--- config.mk ---
export PLATFORM = asap7
export DESIGN_NAME = conv1d_maxpool_seq
export DESIGN_NICKNAME = d
export VERILOG_FILES = /design/src/rtl/conv1d_maxpool_seq.sv
export SDC_FILE = /design/constraint.sdc
export NUM_CORES = 1
export LEC_CHECK = 0
export BUFFER_PORTS_ARGS = -buffer_cell BUFx2_ASAP7_75t_R
export CELL_PAD_IN_SITES_DETAIL_PLACEMENT = 1
export CELL_PAD_IN_SITES_GLOBAL_PLACEMENT = 1
export CORE_ASPECT_RATIO = 1.25
export CORE_MARGIN = 1
export CORE_UTILIZATION = 43
export CORNER = TC
export CTS_BUF_LIST = BUFx4_ASAP7_75t_R BUFx8_ASAP7_75t_R
export DETAILED_ROUTE_END_ITERATION = 6
export PLACE_DENSITY = 0.79
export SLEW_MARGIN = 20
export SYNTH_ARGS = -nofsm -noshare
export SYNTH_HDL_FRONTEND = slang
export SYNTH_SLANG_ARGS = --single-unit
--- constraint.sdc ---
# times in ps, capacitances in fF
create_clock -name clk -period 1270 [get_ports clk]
set_clock_uncertainty 15 [all_clocks]
set_input_delay 254 -clock clk [delete_from_list [all_inputs] [get_ports clk]]
set_output_delay 254 -clock clk [all_outputs]
set_load 1 [all_outputs]
--- src/rtl/conv1d_maxpool_seq.sv ---
// Single-channel 1-D convolution (sequential MAC) with bias, rescale, optional ReLU and fused max-pool.
// Latency: o_stb_out rises K+1 edges after the edge that accepts the last sample of a pool group.
// Backpressure: no input is accepted during MAC/POST/OUT, so a stalled consumer stalls the input stream.
//
// Ports:
//   clk, RST          clock (rising edge), asynchronous active-high reset
//   i_EN_w, i_EN_c    start weight load / start-continue compute run (sampled in IDLE; i_EN_c also at OUT exit)
//   o_busy            high whenever the block is not idle
//   i_data, i_stb_in  weight/bias/sample word and its strobe; o_ack_in is the ready
//   o_data, o_stb_out pooled result and its strobe, held until i_ack_out
module conv1d_maxpool_seq #(
  parameter int DW     = 16,
  parameter int K      = 3,
  parameter int STRIDE = 1,
  parameter int POOL   = 2,
  parameter int FRAC   = 0,
  parameter int RELU   = 0
) (
  input  logic          clk,
  input  logic          RST,
  input  logic          i_EN_w,
  input  logic          i_EN_c,
  output logic          o_busy,
  input  logic [DW-1:0] i_data,
  input  logic          i_stb_in,
  output logic          o_ack_in,
  output logic [DW-1:0] o_data,
  output logic          o_stb_out,
  input  logic          i_ack_out
);

  // Accumulator is wide enough that K full-scale products can never overflow.
  localparam int ACCW = 2*DW + $clog2(K);
  localparam int CW   = $clog2(K+1);
  localparam int TW   = $clog2(K);
  localparam int PW   = $clog2(POOL+1);

  localparam logic [2:0] S_IDLE = 3'd0;
  localparam logic [2:0] S_LOAD = 3'd1;
  localparam logic [2:0] S_FILL = 3'd2;
  localparam logic [2:0] S_MAC  = 3'd3;
  localparam logic [2:0] S_POST = 3'd4;
  localparam logic [2:0] S_OUT  = 3'd5;

  localparam logic signed [ACCW:0] SAT_MAX = {{(ACCW+2-DW){1'b0}}, {(DW-1){1'b1}}};
  localparam logic signed [ACCW:0] SAT_MIN = {{(ACCW+2-DW){1'b1}}, {(DW-1){1'b0}}};

  logic [2:0]             state;
  logic signed [DW-1:0]   w [K];
  logic signed [DW-1:0]   x [K];
  logic signed [DW-1:0]   bias;
  logic [CW-1:0]          cnt;      // word count in LOAD, sample count in FILL
  logic [TW-1:0]          tap;
  logic [PW-1:0]          pos;
  logic                   primed;   // window already holds a full position in this run
  logic signed [ACCW-1:0] acc;
  logic signed [DW-1:0]   best;

  logic                   xfer;
  logic [CW-1:0]          need;
  logic signed [2*DW-1:0] prod;
  logic signed [ACCW-1:0] prod_ext;
  logic signed [ACCW-1:0] shifted;
  logic signed [ACCW:0]   sum;
  logic signed [DW-1:0]   y_sat;
  logic signed [DW-1:0]   y;
  logic signed [DW-1:0]   best_nxt;

  assign o_busy   = (state != S_IDLE);
  assign o_ack_in = (state == S_LOAD) || (state == S_FILL);
  assign xfer     = i_stb_in & o_ack_in;

  // First position of a run needs a full window; later ones only STRIDE fresh samples.
  assign need     = primed ? CW'(STRIDE) : CW'(K);

  assign prod     = w[tap] * x[tap];
  assign prod_ext = {{(ACCW-2*DW){prod[2*DW-1]}}, prod};
  assign shifted  = acc >>> FRAC;
  // One extra bit so the bias add itself cannot wrap before saturation.
  assign sum      = {shifted[ACCW-1], shifted} + {{(ACCW+1-DW){bias[DW-1]}}, bias};

  always_comb begin
    y_sat = sum[DW-1:0];
    if (sum > SAT_MAX) begin
      y_sat = {1'b0, {(DW-1){1'b1}}};
    end else if (sum < SAT_MIN) begin
      y_sat = {1'b1, {(DW-1){1'b0}}};
    end
    y = y_sat;
    if (RELU != 0 && y_sat[DW-1]) begin
      y = '0;
    end
    best_nxt = (pos == '0 || y > best) ? y : best;
  end

  always_ff @(posedge clk or posedge RST) begin
    if (RST) begin
      state     <= S_IDLE;
      for (int i = 0; i < K; i++) begin
        w[i] <= '0;
        x[i] <= '0;
      end
      bias      <= '0;
      cnt       <= '0;
      tap       <= '0;
      pos       <= '0;
      primed    <= 1'b0;
      acc       <= '0;
      best      <= '0;
      o_data    <= '0;
      o_stb_out <= 1'b0;
    end else begin
      case (state)
        S_IDLE: begin
          if (i_EN_w && !i_EN_c) begin
            state <= S_LOAD;
            cnt   <= '0;
          end else if (!i_EN_w && i_EN_c) begin
            state  <= S_FILL;
            cnt    <= '0;
            pos    <= '0;
            primed <= 1'b0;
          end
        end
        S_LOAD: begin
          if (xfer) begin
            if (cnt == CW'(K)) begin
              bias  <= i_data;
              state <= S_IDLE;
            end else begin
              // Shift in from the top so the first word ends up in w[0].
              for (int i = 0; i < K-1; i++) begin
                w[i] <= w[i+1];
              end
              w[K-1] <= i_data;
              cnt    <= cnt + 1'b1;
            end
          end
        end
        S_FILL: begin
          if (xfer) begin
            for (int i = 0; i < K-1; i++) begin
              x[i] <= x[i+1];
            end
            x[K-1] <= i_data;
            if ((cnt + 1'b1) == need) begin
              state  <= S_MAC;
              cnt    <= '0;
              acc    <= '0;
              tap    <= '0;
              primed <= 1'b1;
            end else begin
              cnt <= cnt + 1'b1;
            end
          end
        end
        S_MAC: begin
          acc <= acc + prod_ext;
          if (tap == TW'(K-1)) begin
            state <= S_POST;
          end else begin
            tap <= tap + 1'b1;
          end
        end
        S_POST: begin
          best <= best_nxt;
          if ((pos + 1'b1) == PW'(POOL)) begin
            o_data    <= best_nxt;
            o_stb_out <= 1'b1;
            pos       <= '0;
            state     <= S_OUT;
          end else begin
            pos   <= pos + 1'b1;
            state <= S_FILL;
          end
        end
        S_OUT: begin
          if (i_ack_out) begin
            o_stb_out <= 1'b0;
            state     <= i_EN_c ? S_FILL : S_IDLE;
          end
        end
        default: state <= S_IDLE;
      endcase
    end
  end

endmodule

--- asap7_excerpts/config.mk ---
# Excerpt of asap7/config.mk
# A value set with ?= is a default, which the design's own settings replace.
export DONT_USE_CELLS          = *x1p*_ASAP7* *xp*_ASAP7*
export DONT_USE_CELLS          += SDF* ICG*
export MIN_ROUTING_LAYER       ?= M2
export MIN_CLK_ROUTING_LAYER   ?= M4
export MAX_ROUTING_LAYER       ?= M7
--- asap7_excerpts/tech.lef ---
# Excerpt of asap7/lef/asap7_tech_1x_201209.lef
LAYER M1
  TYPE ROUTING ;
  DIRECTION VERTICAL ;
  PITCH 0.036 ;
  WIDTH 0.018 ;
END M1
LAYER M2
  TYPE ROUTING ;
  DIRECTION HORIZONTAL ;
  WIDTH 0.018 ;
  PITCH 0.045 0.036 ;
END M2
LAYER M3
  TYPE ROUTING ;
  DIRECTION VERTICAL ;
  PITCH 0.036 ;
  WIDTH 0.018 ;
END M3
LAYER M4
  TYPE ROUTING ;
  DIRECTION HORIZONTAL ;
  PITCH 0.048 ;
  WIDTH 0.024 ;
END M4
LAYER M5
  TYPE ROUTING ;
  DIRECTION VERTICAL ;
  PITCH 0.048 ;
  WIDTH 0.024 ;
END M5
LAYER M6
  TYPE ROUTING ;
  DIRECTION HORIZONTAL ;
  PITCH 0.064 ;
  WIDTH 0.032 ;
END M6
LAYER M7
  TYPE ROUTING ;
  DIRECTION VERTICAL ;
  PITCH 0.064 ;
  WIDTH 0.032 ;
  TYPE ROUTING ;
  DIRECTION VERTICAL ;
END M7
# Excerpt of asap7/lef/asap7sc7p5t_28_R_1x_220121a.lef
SITE asap7sc7p5t
  CLASS CORE ;
  SIZE 0.054 BY 0.270 ;
END asap7sc7p5t
--- asap7_excerpts/setRC.tcl ---
# Excerpt of asap7/setRC.tcl
# Resistance in kohm and capacitance in fF, per um of wire. Final timing uses extracted values instead.
set_layer_rc -layer M2 -resistance 4.62311E-02 -capacitance 1.84542E-01
set_layer_rc -layer M3 -resistance 3.63251E-02 -capacitance 1.53955E-01
set_layer_rc -layer M4 -resistance 2.03083E-02 -capacitance 1.89434E-01
set_layer_rc -layer M5 -resistance 1.93005E-02 -capacitance 1.71593E-01
set_layer_rc -layer M6 -resistance 1.18619E-02 -capacitance 1.76146E-01
set_layer_rc -layer M7 -resistance 1.25311E-02 -capacitance 1.47030E-01
set_wire_rc -signal -resistance 3.23151E-02 -capacitance 1.73323E-01
set_wire_rc -clock -resistance 5.13971E-02 -capacitance 1.44549E-01
--- asap7_excerpts/cells.lib ---
/* Parts of the Liberty data used for synthesis and timing (excerpt, values as in the source). It
   holds, for a selection of cell families, the type with the most instances after synthesis of the
   first run. Some cells of the worst setup path after layout of the first run are included. Some of
   that path's arcs have their delay table, in full. All files have the units and conditions of the
   first. Other cells, attributes and tables are omitted. */
/* asap7/lib/NLDM/asap7sc7p5t_INVBUF_RVT_TT_nldm_220122.lib.gz */
library (asap7sc7p5t_INVBUF_RVT_TT_nldm_211120) {
  delay_model : table_lookup;
  capacitive_load_unit (1,ff);
  leakage_power_unit : "1pW";
  time_unit : "1ps";
  voltage_unit : "1V";
  nom_temperature : 25;
  nom_voltage : 0.7;
  operating_conditions (PVT_0P7V_25C) {
    process : 1;
    temperature : 25;
    voltage : 0.7;
  }
  lu_table_template (delay_template_7x7_x1) {
    variable_1 : input_net_transition;
    variable_2 : total_output_net_capacitance;
  }
  cell (BUFx3_ASAP7_75t_R) {
    area : 0.08748;
    pin (Y) {
      direction : output;
      function : "A";
      timing () {
        related_pin : "A";
        timing_sense : positive_unate;
        timing_type : combinational;
        cell_rise (delay_template_7x7_x1) {
          index_1 ("5, 10, 20, 40, 80, 160, 320");
          index_2 ("1.44, 2.88, 5.76, 11.52, 23.04, 46.08, 92.16");
          values ( \
            "15.3359, 17.743, 21.9643, 29.8402, 45.2127, 75.7325, 136.685", \
            "17.108, 19.5031, 23.7218, 31.6066, 46.9681, 77.5072, 138.462", \
            "20.3993, 22.7706, 26.961, 34.7612, 50.1283, 80.6707, 141.619", \
            "25.6271, 28.069, 32.3295, 40.228, 55.5787, 85.9752, 146.954", \
            "32.6833, 35.2581, 39.5581, 47.4627, 62.842, 93.3083, 154.336", \
            "41.9449, 44.8229, 49.3642, 57.2867, 72.6131, 103.187, 164.469", \
            "53.6869, 56.99, 62.0785, 70.2437, 85.4655, 115.86, 176.886" \
          );
        }
      }
    }
    pin (A) {
      direction : input;
      capacitance : 0.62959;
    }
  }
  cell (INVx1_ASAP7_75t_R) {
    area : 0.04374;
    leakage_power () {
      value : 51.1588;
    }
    pin (Y) {
      direction : output;
      function : "!A";
    }
    pin (A) {
      direction : input;
      capacitance : 0.619928;
    }
  }
}
/* asap7/lib/NLDM/asap7sc7p5t_OA_RVT_TT_nldm_211120.lib.gz */
library (asap7sc7p5t_OA_RVT_TT_nldm_211120) {
  lu_table_template (delay_template_7x7_x1) {
    variable_1 : input_net_transition;
    variable_2 : total_output_net_capacitance;
  }
  cell (OA21x2_ASAP7_75t_R) {
    area : 0.10206;
    pin (Y) {
      direction : output;
      function : "(A1 * B) + (A2 * B)";
      timing () {
        related_pin : "A1";
        timing_sense : positive_unate;
        timing_type : combinational;
        cell_fall (delay_template_7x7_x1) {
          index_1 ("5, 10, 20, 40, 80, 160, 320");
          index_2 ("1.44, 2.88, 5.76, 11.52, 23.04, 46.08, 92.16");
          values ( \
            "23.8591, 27.3456, 33.0815, 43.1277, 62.1637, 99.7438, 174.61", \
            "25.1168, 28.5936, 34.3381, 44.4101, 63.4601, 101.034, 175.903", \
            "27.6404, 31.1131, 36.8611, 46.9376, 66.0017, 103.549, 178.44", \
            "32.2388, 35.7356, 41.5246, 51.5884, 70.4543, 108.009, 182.874", \
            "39.1001, 42.8197, 48.804, 59.0562, 78.017, 115.582, 190.418", \
            "49.133, 53.105, 59.41, 69.9982, 89.3092, 126.96, 201.885", \
            "63.2581, 67.6833, 74.4906, 85.5832, 104.962, 142.539, 217.486" \
          );
        }
      }
    }
    pin (A1) {
      direction : input;
      capacitance : 0.554684;
    }
    pin (A2) {
      direction : input;
      capacitance : 0.584891;
    }
    pin (B) {
      direction : input;
      capacitance : 0.572654;
    }
  }
}
/* asap7/lib/NLDM/asap7sc7p5t_SEQ_RVT_TT_nldm_220123.lib */
library (asap7sc7p5t_SEQ_RVT_TT_nldm_220123) {
  cell (DFFASRHQNx1_ASAP7_75t_R) {
    area : 0.37908;
    leakage_power () {
      value : 288.555;
    }
    pin (QN) {
      direction : output;
      function : "IQN";
    }
    pin (CLK) {
      direction : input;
      capacitance : 0.462899;
    }
    pin (D) {
      direction : input;
      capacitance : 0.561679;
    }
    pin (RESETN) {
      direction : input;
      capacitance : 0.73979;
    }
    pin (SETN) {
      direction : input;
      capacitance : 1.07945;
    }
    ff (IQN,IQNN) {
      clear : "!SETN";
      clocked_on : "CLK";
      next_state : "!D";
      preset : "!RESETN";
    }
  }
}
/* asap7/lib/NLDM/asap7sc7p5t_SIMPLE_RVT_TT_nldm_211120.lib.gz */
library (asap7sc7p5t_SIMPLE_RVT_TT_nldm_211120) {
  cell (AND2x2_ASAP7_75t_R) {
    area : 0.08748;
    leakage_power () {
      value : 149.786;
    }
    pin (Y) {
      direction : output;
      function : "(A * B)";
    }
    pin (A) {
      direction : input;
      capacitance : 0.483326;
    }
    pin (B) {
      direction : input;
      capacitance : 0.526322;
    }
  }
  cell (FAx1_ASAP7_75t_R) {
    area : 0.20412;
    leakage_power () {
      value : 212.189;
    }
    pin (CON) {
      direction : output;
      function : "(!A * !B) + (!A * !CI) + (!B * !CI)";
    }
    pin (SN) {
      direction : output;
      function : "(A * B * !CI) + (A * !B * CI) + (!A * B * CI) + (!A * !B * !CI)";
    }
    pin (A) {
      direction : input;
      capacitance : 1.82696;
    }
    pin (B) {
      direction : input;
      capacitance : 1.99671;
    }
    pin (CI) {
      direction : input;
      capacitance : 1.49446;
    }
  }
  cell (NAND2x1_ASAP7_75t_R) {
    area : 0.08748;
    leakage_power () {
      value : 91.2355;
    }
    pin (Y) {
      direction : output;
      function : "(!A) + (!B)";
    }
    pin (A) {
      direction : input;
      capacitance : 0.990183;
    }
    pin (B) {
      direction : input;
      capacitance : 0.990331;
    }
  }
}
# Use of the excerpt's cells after synthesis of the first run
synth_cells_by_type:
  columns: ["cell", "n", "area_um2"]
  rows:
  - ["INVx1", 562, 24.582]
  - ["FAx1", 282, 57.562]
  - ["AND2x2", 252, 22.045]
  - ["DFFASRHQNx1", 189, 71.646]
  - ["NAND2x1", 187, 16.359]
  - ["OA21x2", 124, 12.655]
  - ["BUFx3", 10, 0.875]
  - ["other types (41)", 1140, 131.235]
  - ["total", 2746, 336.958]

# Cell delays on the worst setup path of the routed design of the first run
# With extracted wires. A load is pins plus wire; the timer also models wire resistance, so a delay can differ from the table's value at that load.
layout_path_start:
  path_kind: "register -> register"
  launch_clk_at_ps: 71.3
layout_arcs:
  columns: ["cell", "arc", "edge_in_out", "input_wire_delay_ps", "input_transition_ps", "load_fF", "cell_delay_ps"]
  rows:
  - ["DFFASRHQNx1", "CLK->QN", "rise->fall", 0.0, 21.5, 8.78, 96.2]
  - ["INVx1", "A->Y", "fall->rise", 2.5, 81.0, 0.69, 20.8]
  - ["BUFx3", "A->Y", "rise->rise", 0.0, 23.8, 25.60, 51.2]
  - ["AO211x2", "A1->Y", "rise->rise", 7.8, 88.3, 1.65, 49.9]
  - ["NAND2x1", "A->Y", "rise->fall", 0.1, 15.6, 4.07, 19.6]
  - ["BUFx3", "A->Y", "fall->fall", 0.5, 30.5, 14.81, 38.6]
  - ["NAND2x1", "A->Y", "fall->rise", 1.8, 42.8, 1.76, 27.5]
  - ["FAx1", "CI->SN", "rise->fall", 0.1, 29.2, 1.90, 65.7]
  - ["FAx1", "CI->SN", "fall->fall", 0.3, 60.8, 2.24, 82.0]
  - ["NOR2x1", "B->Y", "fall->rise", 0.3, 71.2, 2.20, 29.9]
  - ["FAx1", "A->SN", "rise->fall", 0.2, 37.9, 0.84, 48.8]
  - ["INVx1", "A->Y", "fall->rise", 0.1, 30.6, 1.53, 18.5]
  - ["[3 not listed]", null, null, null, null, null, null]
  - ["OR2x2", "B->Y", "fall->fall", 1.0, 144.0, 2.19, 52.8]
  - ["MAJx2", "C->Y", "fall->fall", 0.2, 18.0, 0.73, 29.3]
  - ["OA21x2", "B->Y", "fall->fall", 0.1, 13.4, 1.03, 19.1]
  - ["OA21x2", "B->Y", "fall->fall", 0.1, 14.6, 1.64, 20.7]
  - ["OA21x2", "A1->Y", "fall->fall", 0.2, 12.1, 2.20, 27.3]
  - ["OA211x2", "A1->Y", "fall->fall", 0.4, 14.3, 2.28, 36.1]
  - ["OA211x2", "A1->Y", "fall->fall", 0.2, 18.6, 3.59, 40.2]
  - ["OAI21x1", "A1->Y", "fall->rise", 0.6, 23.4, 3.08, 25.5]
  - ["AOI21x1", "A1->Y", "rise->fall", 0.4, 35.8, 4.31, 28.1]
  - ["OR5x1", "C->Y", "fall->fall", 0.4, 36.9, 0.76, 49.6]
  - ["OA21x2", "B->Y", "fall->fall", 0.1, 18.0, 1.09, 20.8]
  - ["NAND2x1", "A->Y", "fall->rise", 0.1, 10.0, 0.70, 12.0]
layout_path_end:
  arrival_time_ps: 1213.7
  t_required_ps: 1307.0
  path_slack_ps: 93.3

==> impl_metrics.yaml, run 1 <==
timing:
  setup_viol: 0
  finalHoldViolations: 0
  drv_slew: 0
  relSlewSlack_pct: 27.6
  holdWs_ps: 41.8
  worst_pin_slew_ps: 232
  fmax_mhz: 850
  post-route-period-util_pct: 92.7
  post-route-min-period_ps: 1177
  tns_ps: 0
  grt_setup_unrepaired: "false"
grt:
  grt_pass1_vias: 22900
  grt.overflow.total: 0
  grt_pass1_wl_um: 12000
  grt_max_degree: 103
  grt_usage_pct: 10.3
yosys:
  syn_area_sq_um: 337
  synth_top_area_share_pct: 21.3
  async_flop_share_pct: 100
  yosys-top-cells-area: "DFFASRHQNx1 (21%), FAx1 (17%), INVx1 (7.3%), XNOR2x2 (7.2%), AND2x2 (6.5%)"
  yosysTopAreaCell: "DFFASRHQNx1"
  syn_avg_cell_area_sq_um: 0.123
  synth_cells: 2746
  ys_warn_count: 1
  synth.distinct_cells: 48
  synthFlopType: "DFFASRHQNx1"
  synth-seq-area-share_pct: 21.3
  ys_ff_latch: 189
placement:
  numPortBuffers: 40
  placed_cells: 3102
  dp_hpwl_um: 6330
  placed_area_sq_um: 348
  gp_congestion: 0.585
worst_setup_path:
  worstSetupPathType: "reg2reg"
  worstPathRequired_ps: 1307
  crit_path_frequent_cell: "FAx1"
  arrival_ps: 1214
  critPathSlowestCell: "FAx1"
  critPathCaptureType: "flop"
  slowest_delay_ps: 148
  worstPathMaxFanout: 35
  start_kind: "flop"
clock_tree:
  cts_inserted_buffers: 17
  clockBufferDepth: 2
  clkSlewWorstSetupHoldPaths_ps: 22
  clockRootBuffer: "BUFx8"
  insertion_delay_ps: 75
  cts_hold_buf: 0
  cts_sinks: 189
  cts_tree: "done"
  htreeDepth: 4
detailed_routing:
  viasPerCell: 7.32
  drc: 0
  drt-initial-drc-count: 584
  antenna_left: 0
  dr.pass1.iters: 4
  routed_wl_um: 7590
  drt-wirelength-per-cell_um: 2.42
  via_count: 23000
finish:
  regArea_sq_um: 71.6
  final_cell_area_sq_um: 354
  num_antenna_cells: 0
  drive_above_1_share_pct: 30.9
  nets: 3202
  fin_cells: 3141
  area_delta_synth_final_pct: 5.14
  multi_input_area_sq_um: 230
  nFillCells: 5107
floorplanning:
  coreArea_sq_um: 776
  start_util_pct: 43.4
  dieWidth_um: 27.0
  die_y_um: 33.3
  io_pins: 41
  num_rows: 115
  die_area_sq_um: 900
status:
  outcome: "completed"
flow_run:
  maxCapViolations: 0
hold_path:
  hp-class: "reg2reg"
==> critical path: cells and delay by family (launching register included) <==
kind,cells,cell delay (ps)
compound gates,9,268
fa+ha+maj,6,418
buf+inv,5,151
simple gates,6,191
flops,1,96
==> kinds of logic after synthesis <==
| logic type | share of synthesized area, % |
|---|---|
| xor+xnor | 11.2 |
| simple gates | 21.2 |
| compound gates | 16.5 |
| fa+ha+maj | 19.3 |
| flops | 21.3 |
| buf+inv | 10.5 |
| other cells | 0.0130 |
==> flip-flops by register name (all words and copies together) (netlist names) <==
register,flops
x,48
tap,2
primed,1
state,3
bias,16
w,48
o_stb_out,1
acc,34
best,16
o_data,16
cnt,2
pos,2
==> layer usage <==
layer / wire length (um) / track usage (%)
M2: 2630 / 22.2
M3: 4360 / 24.2
M4: 518 / 1.71
M5: 81 / 1.36
M6: 0 / 0
M7: 0 / 0
==> synthesized netlist by cell type, types with 13 or more instances <==
cell type and n:
AO221x1 24, OR2x2 62, AND3x1 119, INVx1 562, XNOR2x2 151, NOR2x1 60
AOI21x1 71, NAND2x1 187, BUFx2 126, AND2x2 252, OA211x2 18, OAI22x1 42
OAI21x1 17, AO21x1 120, OA22x2 13, MAJx2 58, OR3x1 49, AND4x1 27
DFFASRHQNx1 189, OA21x2 124, FAx1 282, XOR2x2 80
==> worst paths after layout <==
check                              startpoint             endpoint  slack (ps)  cells after the start
max                        tap[0]$_DFFE_PP0P_  acc[33]$_DFFE_PP0P_          93                     26
min                         w[43]$_DFFE_PP0P_    w[43]$_DFFE_PP0P_          42                      1
max reg2reg                tap[0]$_DFFE_PP0P_  acc[33]$_DFFE_PP0P_          93                     26
min reg2reg                 w[43]$_DFFE_PP0P_    w[43]$_DFFE_PP0P_          42                      1
max in group asynchronous                 RST  acc[28]$_DFFE_PP0P_         824                      5
min in group asynchronous                 RST    w[19]$_DFFE_PP0P_         199                      2
==> metrics by stage <==
step | utilization, % | setup WS (ps)
after global placement | 44.8 | 68.4
final | 45.6 | 93.3
after detailed placement | 44.8 | 43.0
after CTS | 45.5 | 29.8
after global routing | 45.6 | 51.1
after floorplan | - | 131
==> cell type report <==
type | instances | share of cell area [%]
clock buffer | 17 | 0.840
multi-input combinational | 1851 | 64.8
tie | 189 | 2.33
sequential | 189 | 20.2
tap | 230 | 1.89
inverter | 563 | 6.97
clock inverter | 15 | 0.720
timing repair buffer | 87 | 2.18
==> cells in the final DEF, fill, tap and decap left out, drive strengths merged, types with 7 or more instances in the layout <==
cell and n:
OA211 18, DFFASRHQN 189, AND2 253, AOI21 71
TIEHI 189, NOR2 61, XOR2 80, OAI21 17
MAJ 58, BUF 104, OAI22 42, NAND2 188
AO221 25, AOI211 7, AND5 7, XNOR2 154
OR3 49, AO21 122, OA21 124, OA22 13
INV 575, AND3 119, OR4 12, OR2 62
AND4 27, OR5 12, AOI22 10, FA 282
AO22 12
==> what timing repair did <==
action / CTS / global route
gates resized for setup: 0 / 0
setup buffers: 0 / 5
setup endpoints to repair: 0 / 4
Power of run 1 is not shown: default switching activity piles up to over one toggle a cycle in this logic, so the estimate is an artifact.
==> run 2, diff against run 1 <==
- PLACE_DENSITY: 0.79 -> 0.82
- clock period: 1270 -> 1020 ps (I/O delays scaled with it)
==> impl_metrics.yaml, run 2 (synthesized netlist as in run 1, its figures left out) <==
flow_run:
  maxCapViolations: 0
detailed_routing:
  drt-initial-drc-count: 533
  dr.pass1.iters: 4
  routed_wl_um: 8190
  viasPerCell: 7.32
  drc: 0
  wirelength_m2_um: 2670
  drt-wirelength-per-cell_um: 2.46
  dr_wl_m4_um: 573
  via_count: 24300
  m3_length_um: 4740
  antenna_left: 0
worst_setup_path:
  crit_path_frequent_cell: "BUFx3"
  worstSetupPathType: "reg2reg"
  critPathSlowestCell: "FAx1"
  arrival_ps: 1083
  start_kind: "flop"
  worstPathMaxFanout: 12
  worstPathRequired_ps: 1049
  slowest_delay_ps: 101
  r2r_slack_ps: -34
  critPathCaptureType: "flop"
clock_tree:
  htreeDepth: 4
  insertion_delay_ps: 75
  cts_hold_buf: 0
  clockRootBuffer: "BUFx8"
  cts_tree: "done"
  cts_inserted_buffers: 17
  clkSlewWorstSetupHoldPaths_ps: 21
  clockBufferDepth: 2
  cts_sinks: 189
placement:
  gp_congestion: 0.591
  dp_hpwl_um: 6400
  numPortBuffers: 40
  placed_cells: 3186
timing:
  relSlewSlack_pct: 19.2
  drv_slew: 0
  grt_setup_unrepaired: "true"
  fin_ws_ps: -34.2
  setup_viol: 13
  finalHoldViolations: 0
  post-route-min-period_ps: 1054
  post-route-period-util_pct: 103
  fmax_mhz: 949
  worst_pin_slew_ps: 258
hold_path:
  hp-class: "reg2reg"
status:
  outcome: "finished, violations left"
  violations: "setup timing"
finish:
  area_delta_synth_final_pct: 10.9
  num_antenna_cells: 0
  drive_above_1_share_pct: 35.5
  largestRegisters: "w (48), x (48), acc (34)"
  nets: 3387
  final_common_cell: "INVx1"
  fin_cells: 3325
  final_cell_mix: "INVx1 (558), FAx1 (282), AND2x2 (246)"
  nFillCells: 5185
floorplanning:
  start_util_pct: 43.4
  coreArea_sq_um: 776
  io_pins: 41
  die_y_um: 33.3
  num_rows: 115
  die_area_sq_um: 900
  dieWidth_um: 27.0
grt:
  grt_usage_pct: 10.8
  grt.overflow.total: 0
  grt_pass1_wl_um: 12600
  grt_max_degree: 106
  grt_pass1_vias: 23800
-- run 2: changes by cell type in the layout (fill, tap and decap cells not counted), moves of 3 or more --
cell and change:
AND2x2 -6, AND2x4 +6, BUFx12f +3, BUFx3 +140
BUFx4f +4, BUFx6f +35, INVx3 +3, NAND2x1 -9
NAND2x2 +9
-- run 2: per-layer routing --
layer  up-vias  global-route usage, %  part of all wire [%]
M1        8492                      -                     -
M2       14500                   22.6                    33
M3        1221                   25.7                    58
M4         119                   1.71                   7.0
M5           0                   1.71                   2.5
M6           0                      0                     0
M7           -                      0                     0
-- run 2: area by class of cell --
| cell class | count | area (sq um) | share of cell area, % |
|---|---|---|---|
| clock buffers | 18 | 3.08 | 0.823 |
| clock inverters | 13 | 1.71 | 0.457 |
| inverters | 563 | 24.8 | 6.64 |
| multi-input cells | 1851 | 231 | 61.8 |
| flip-flops and latches | 189 | 71.6 | 19.2 |
| well taps | 230 | 6.71 | 1.80 |
| tie cells | 189 | 8.27 | 2.21 |
| repair buffers | 271 | 26.5 | 7.10 |
| repair inverters | 1 | 0.0875 | 0.0234 |
-- run 2: stage by stage --
stage	hold WS (ps)	util (%)	area, sq um	TNS, ps	worst slack, ps
after detailed placement	41.8	45.9	356	-342	-38.4
after global placement	41.2	45.9	356	-103	-21.2
after global routing	42.0	48.1	374	-781	-65.7
after floorplan	39.6	-	347	-13.4	-5.88
after CTS	41.2	47.4	368	-10.6	-6.02
final	41.4	48.1	374	-282	-34.2
-- run 2: worst max-delay path, delay by kind of cell (launching register included) --
kind	cells	cell delay, ps
and+or+nand+nor	2	49
buffers and inverters	10	254
xor gates and xnor gates	3	98
adders and majority gates	4	246
DFF	1	69
AOI/OAI and AO/OA	11	282
-- run 2: worst paths after layout --
kind | from | end | cells after the start
setup / recovery | tap[0]$_DFFE_PP0P_ | acc[31]$_DFFE_PP0P_ | 30
hold reg to reg | x[40]$_DFFE_PP0P_ | x[40]$_DFFE_PP0P_ | 1
setup reg to reg | tap[0]$_DFFE_PP0P_ | acc[31]$_DFFE_PP0P_ | 30
hold / removal | x[40]$_DFFE_PP0P_ | x[40]$_DFFE_PP0P_ | 1
max in group asynchronous | RST | best[6]$_DFFE_PP0P_ | 4
min in group asynchronous | RST | w[11]$_DFFE_PP0P_ | 2
-- run 2: what timing repair did --
item                       in CTS  in global routing
pin swaps                      54                 81
setup buffers                  61                 44
resized for setup              27                 22
setup endpoints to repair      13                 15
cloned                          3                  0
Power of run 2 is left out for the same reason.
==> run 3, diff against run 2 <==
- ABC_AREA: not set -> 1
==> impl_metrics.yaml, run 3 <==
finish:
  area_delta_synth_final_pct: 6.51
  drive_above_1_share_pct: 23.1
  largestRegisters: "w (48), x (48), acc (34)"
  postLayoutCoreUtil_pct: 46.3
  num_antenna_cells: 0
  fin_cells: 3532
  final_common_cell: "INVx1"
  final_cell_mix: "INVx1 (667), NAND2x1 (318), AND2x2 (287)"
  nets: 3527
detailed_routing:
  routed_wl_um: 7520
  viasPerCell: 6.65
  dr.pass1.iters: 4
  drt-initial-drc-count: 428
  drc: 0
  antenna_left: 0
  drt-wirelength-per-cell_um: 2.13
  via_count: 23500
yosys:
  synth_top_area_share_pct: 20.1
  synth.distinct_cells: 40
  synth.most_common_cell: "INVx1"
  yosys-top-cells-area: "DFFASRHQNx1 (20%), FAx1 (16%), XOR2x2 (9.1%), INVx1 (8.2%), NAND2x1 (7.8%)"
  syn_area_sq_um: 356
  synthFlopType: "DFFASRHQNx1"
  synth_cells: 3050
  synth-seq-area-share_pct: 20.1
  yosysTopAreaCell: "DFFASRHQNx1"
  ys_ff_latch: 189
  ys_warn_count: 1
  synth_common_cells: "INVx1 (671), NAND2x1 (318), AND2x2 (287), FAx1 (282), NOR2x1 (258)"
  syn_avg_cell_area_sq_um: 0.117
  async_flop_share_pct: 100
grt:
  use_m2_pct: 20.9
  grt_usage_pct: 10.0
  grt_use_m3_pct: 24.2
  grt_use_m4_pct: 1.49
  grt_pass1_vias: 23800
  grt_pass1_wl_um: 12200
  grt.overflow.total: 0
  gr-max-usage-layer: "M3"
  grt_max_degree: 83
placement:
  dp_hpwl_um: 6460
  dpl_worst_slack_ps: 18.5
  gp_congestion: 0.583
  placed_cells: 3491
  numPortBuffers: 40
floorplanning:
  io_pins: 41
  dieWidth_um: 27.7
  num_rows: 118
  start_util_pct: 43.5
  coreArea_sq_um: 819
  die_y_um: 34.2
  die_area_sq_um: 949
hold_path:
  hp-class: "reg2reg"
clock_tree:
  cts_hold_buf: 0
  insertion_delay_ps: 83
  clkSlewWorstSetupHoldPaths_ps: 23
  clockBufferDepth: 2
  cts_tree: "done"
  htreeDepth: 4
  cts_inserted_buffers: 17
  clockRootBuffer: "BUFx8"
  cts_sinks: 189
worst_setup_path:
  worstSetupPathType: "reg2reg"
  worstPathRequired_ps: 1054
  start_kind: "flop"
  r2r_slack_ps: 30
  r2r_end: "acc[29]$_DFFE_PP0P_"
  r2r_start: "tap[0]$_DFFE_PP0P_"
  crit_start: "tap[0]$_DFFE_PP0P_"
  crit_buf_inv: 8
  critPathSlowestCell: "DFFASRHQNx1"
  ff2ff_path_depth: 26
  critPathCaptureType: "flop"
  path_depth: 26
  crit_path_frequent_cell: "INVx1"
  worstPathMaxFanout: 40
  critPathTopFamily: "adder cells"
  arrival_ps: 1024
  setup.worst_path.end: "acc[29]$_DFFE_PP0P_"
  slowest_delay_ps: 71
timing:
  relSlewSlack_pct: 25.0
  grt_setup_unrepaired: "false"
  fmax_mhz: 1010
  setup_viol: 0
  worst_pin_slew_ps: 240
  tns_ps: 0
  drv_slew: 0
  finalHoldViolations: 0
  post-route-period-util_pct: 97.0
  fin_ws_ps: 30.3
  post-route-min-period_ps: 990
flow_run:
  maxCapViolations: 0
status:
  outcome: "completed"
-- run 3: cell types whose count changed after synthesis, moves of 52 or more --
cell,previous run,this run
INVx1,562,671
NOR2x1,60,258
NAND2x1,187,318
XNOR2x2,151,35
XOR2x2,80,202
AND3x1,119,21
OR2x2,62,10
OA21x2,124,31
OAI21x1,17,143
AO21x1,120,199
-- run 3: metrics by stage --
step                      hold slack [ps]  area (sq um)
after floorplan                      41.8           365
after global placement               43.1           371
after detailed placement             43.5           371
after CTS                            42.8           378
after global routing                 43.7           380
final                                42.6           380
-- run 3: worst min-delay path by stage --
stage / start / end / slack, ps / cells past startpoint
after global routing: w[43]$_DFFE_PP0P_ / w[43]$_DFFE_PP0P_ / 44 / 1
after CTS: w[44]$_DFFE_PP0P_ / w[44]$_DFFE_PP0P_ / 43 / 1
after detailed placement: w[44]$_DFFE_PP0P_ / w[44]$_DFFE_PP0P_ / 43 / 1
final: w[44]$_DFFE_PP0P_ / w[44]$_DFFE_PP0P_ / 43 / 1
after floorplan: w[32]$_DFFE_PP0P_ / w[32]$_DFFE_PP0P_ / 42 / 1
after global placement: w[38]$_DFFE_PP0P_ / w[38]$_DFFE_PP0P_ / 43 / 1
-- run 3: final cells by class --
type,count,area (sq um)
repair buffers,107,9.83
fillers,5638,439
well taps,296,8.63
multi-input cells,2044,244
tie cells,189,8.27
flip-flops and latches,189,71.6
clock inverters,15,4.02
inverters,675,29.7
clock buffers,17,2.97
-- run 3: cell families after synthesis --
group,after synthesis,synth area share (%)
flops,189,20.1
other cells,1,0.0123
simple gates,952,24.1
compound gates,564,17.3
fa+ha+maj,290,16.4
buf+inv,816,11.3
xor+xnor,238,10.7
-- run 3: timing repair --
action / CTS / global route
setup buffers: 0 / 7
gates resized for setup: 0 / 7
setup endpoints to repair: 0 / 8
hold endpoints to repair: 0 / 0
-- run 3: metal layers --
layer / wire length [um] / vias up
M7: 1 / -
M6: 0 / 2
M5: 105 / 2
M4: 493 / 74
M3: 4430 / 875
M2: 2480 / 13800
M1: - / 8722
-- run 3: worst reg2reg max path: cells and delay by family (launching register included) --
family                     cells  stage delay [ps]
and+or+nand+nor                3               90
AOI/OAI and AO/OA              6              184
buffers and inverters          8              198
DFF                            1               71
xor gates and xnor gates       4              144
adders and majority gates      5              255
Power of run 3 is left out for the same reason.
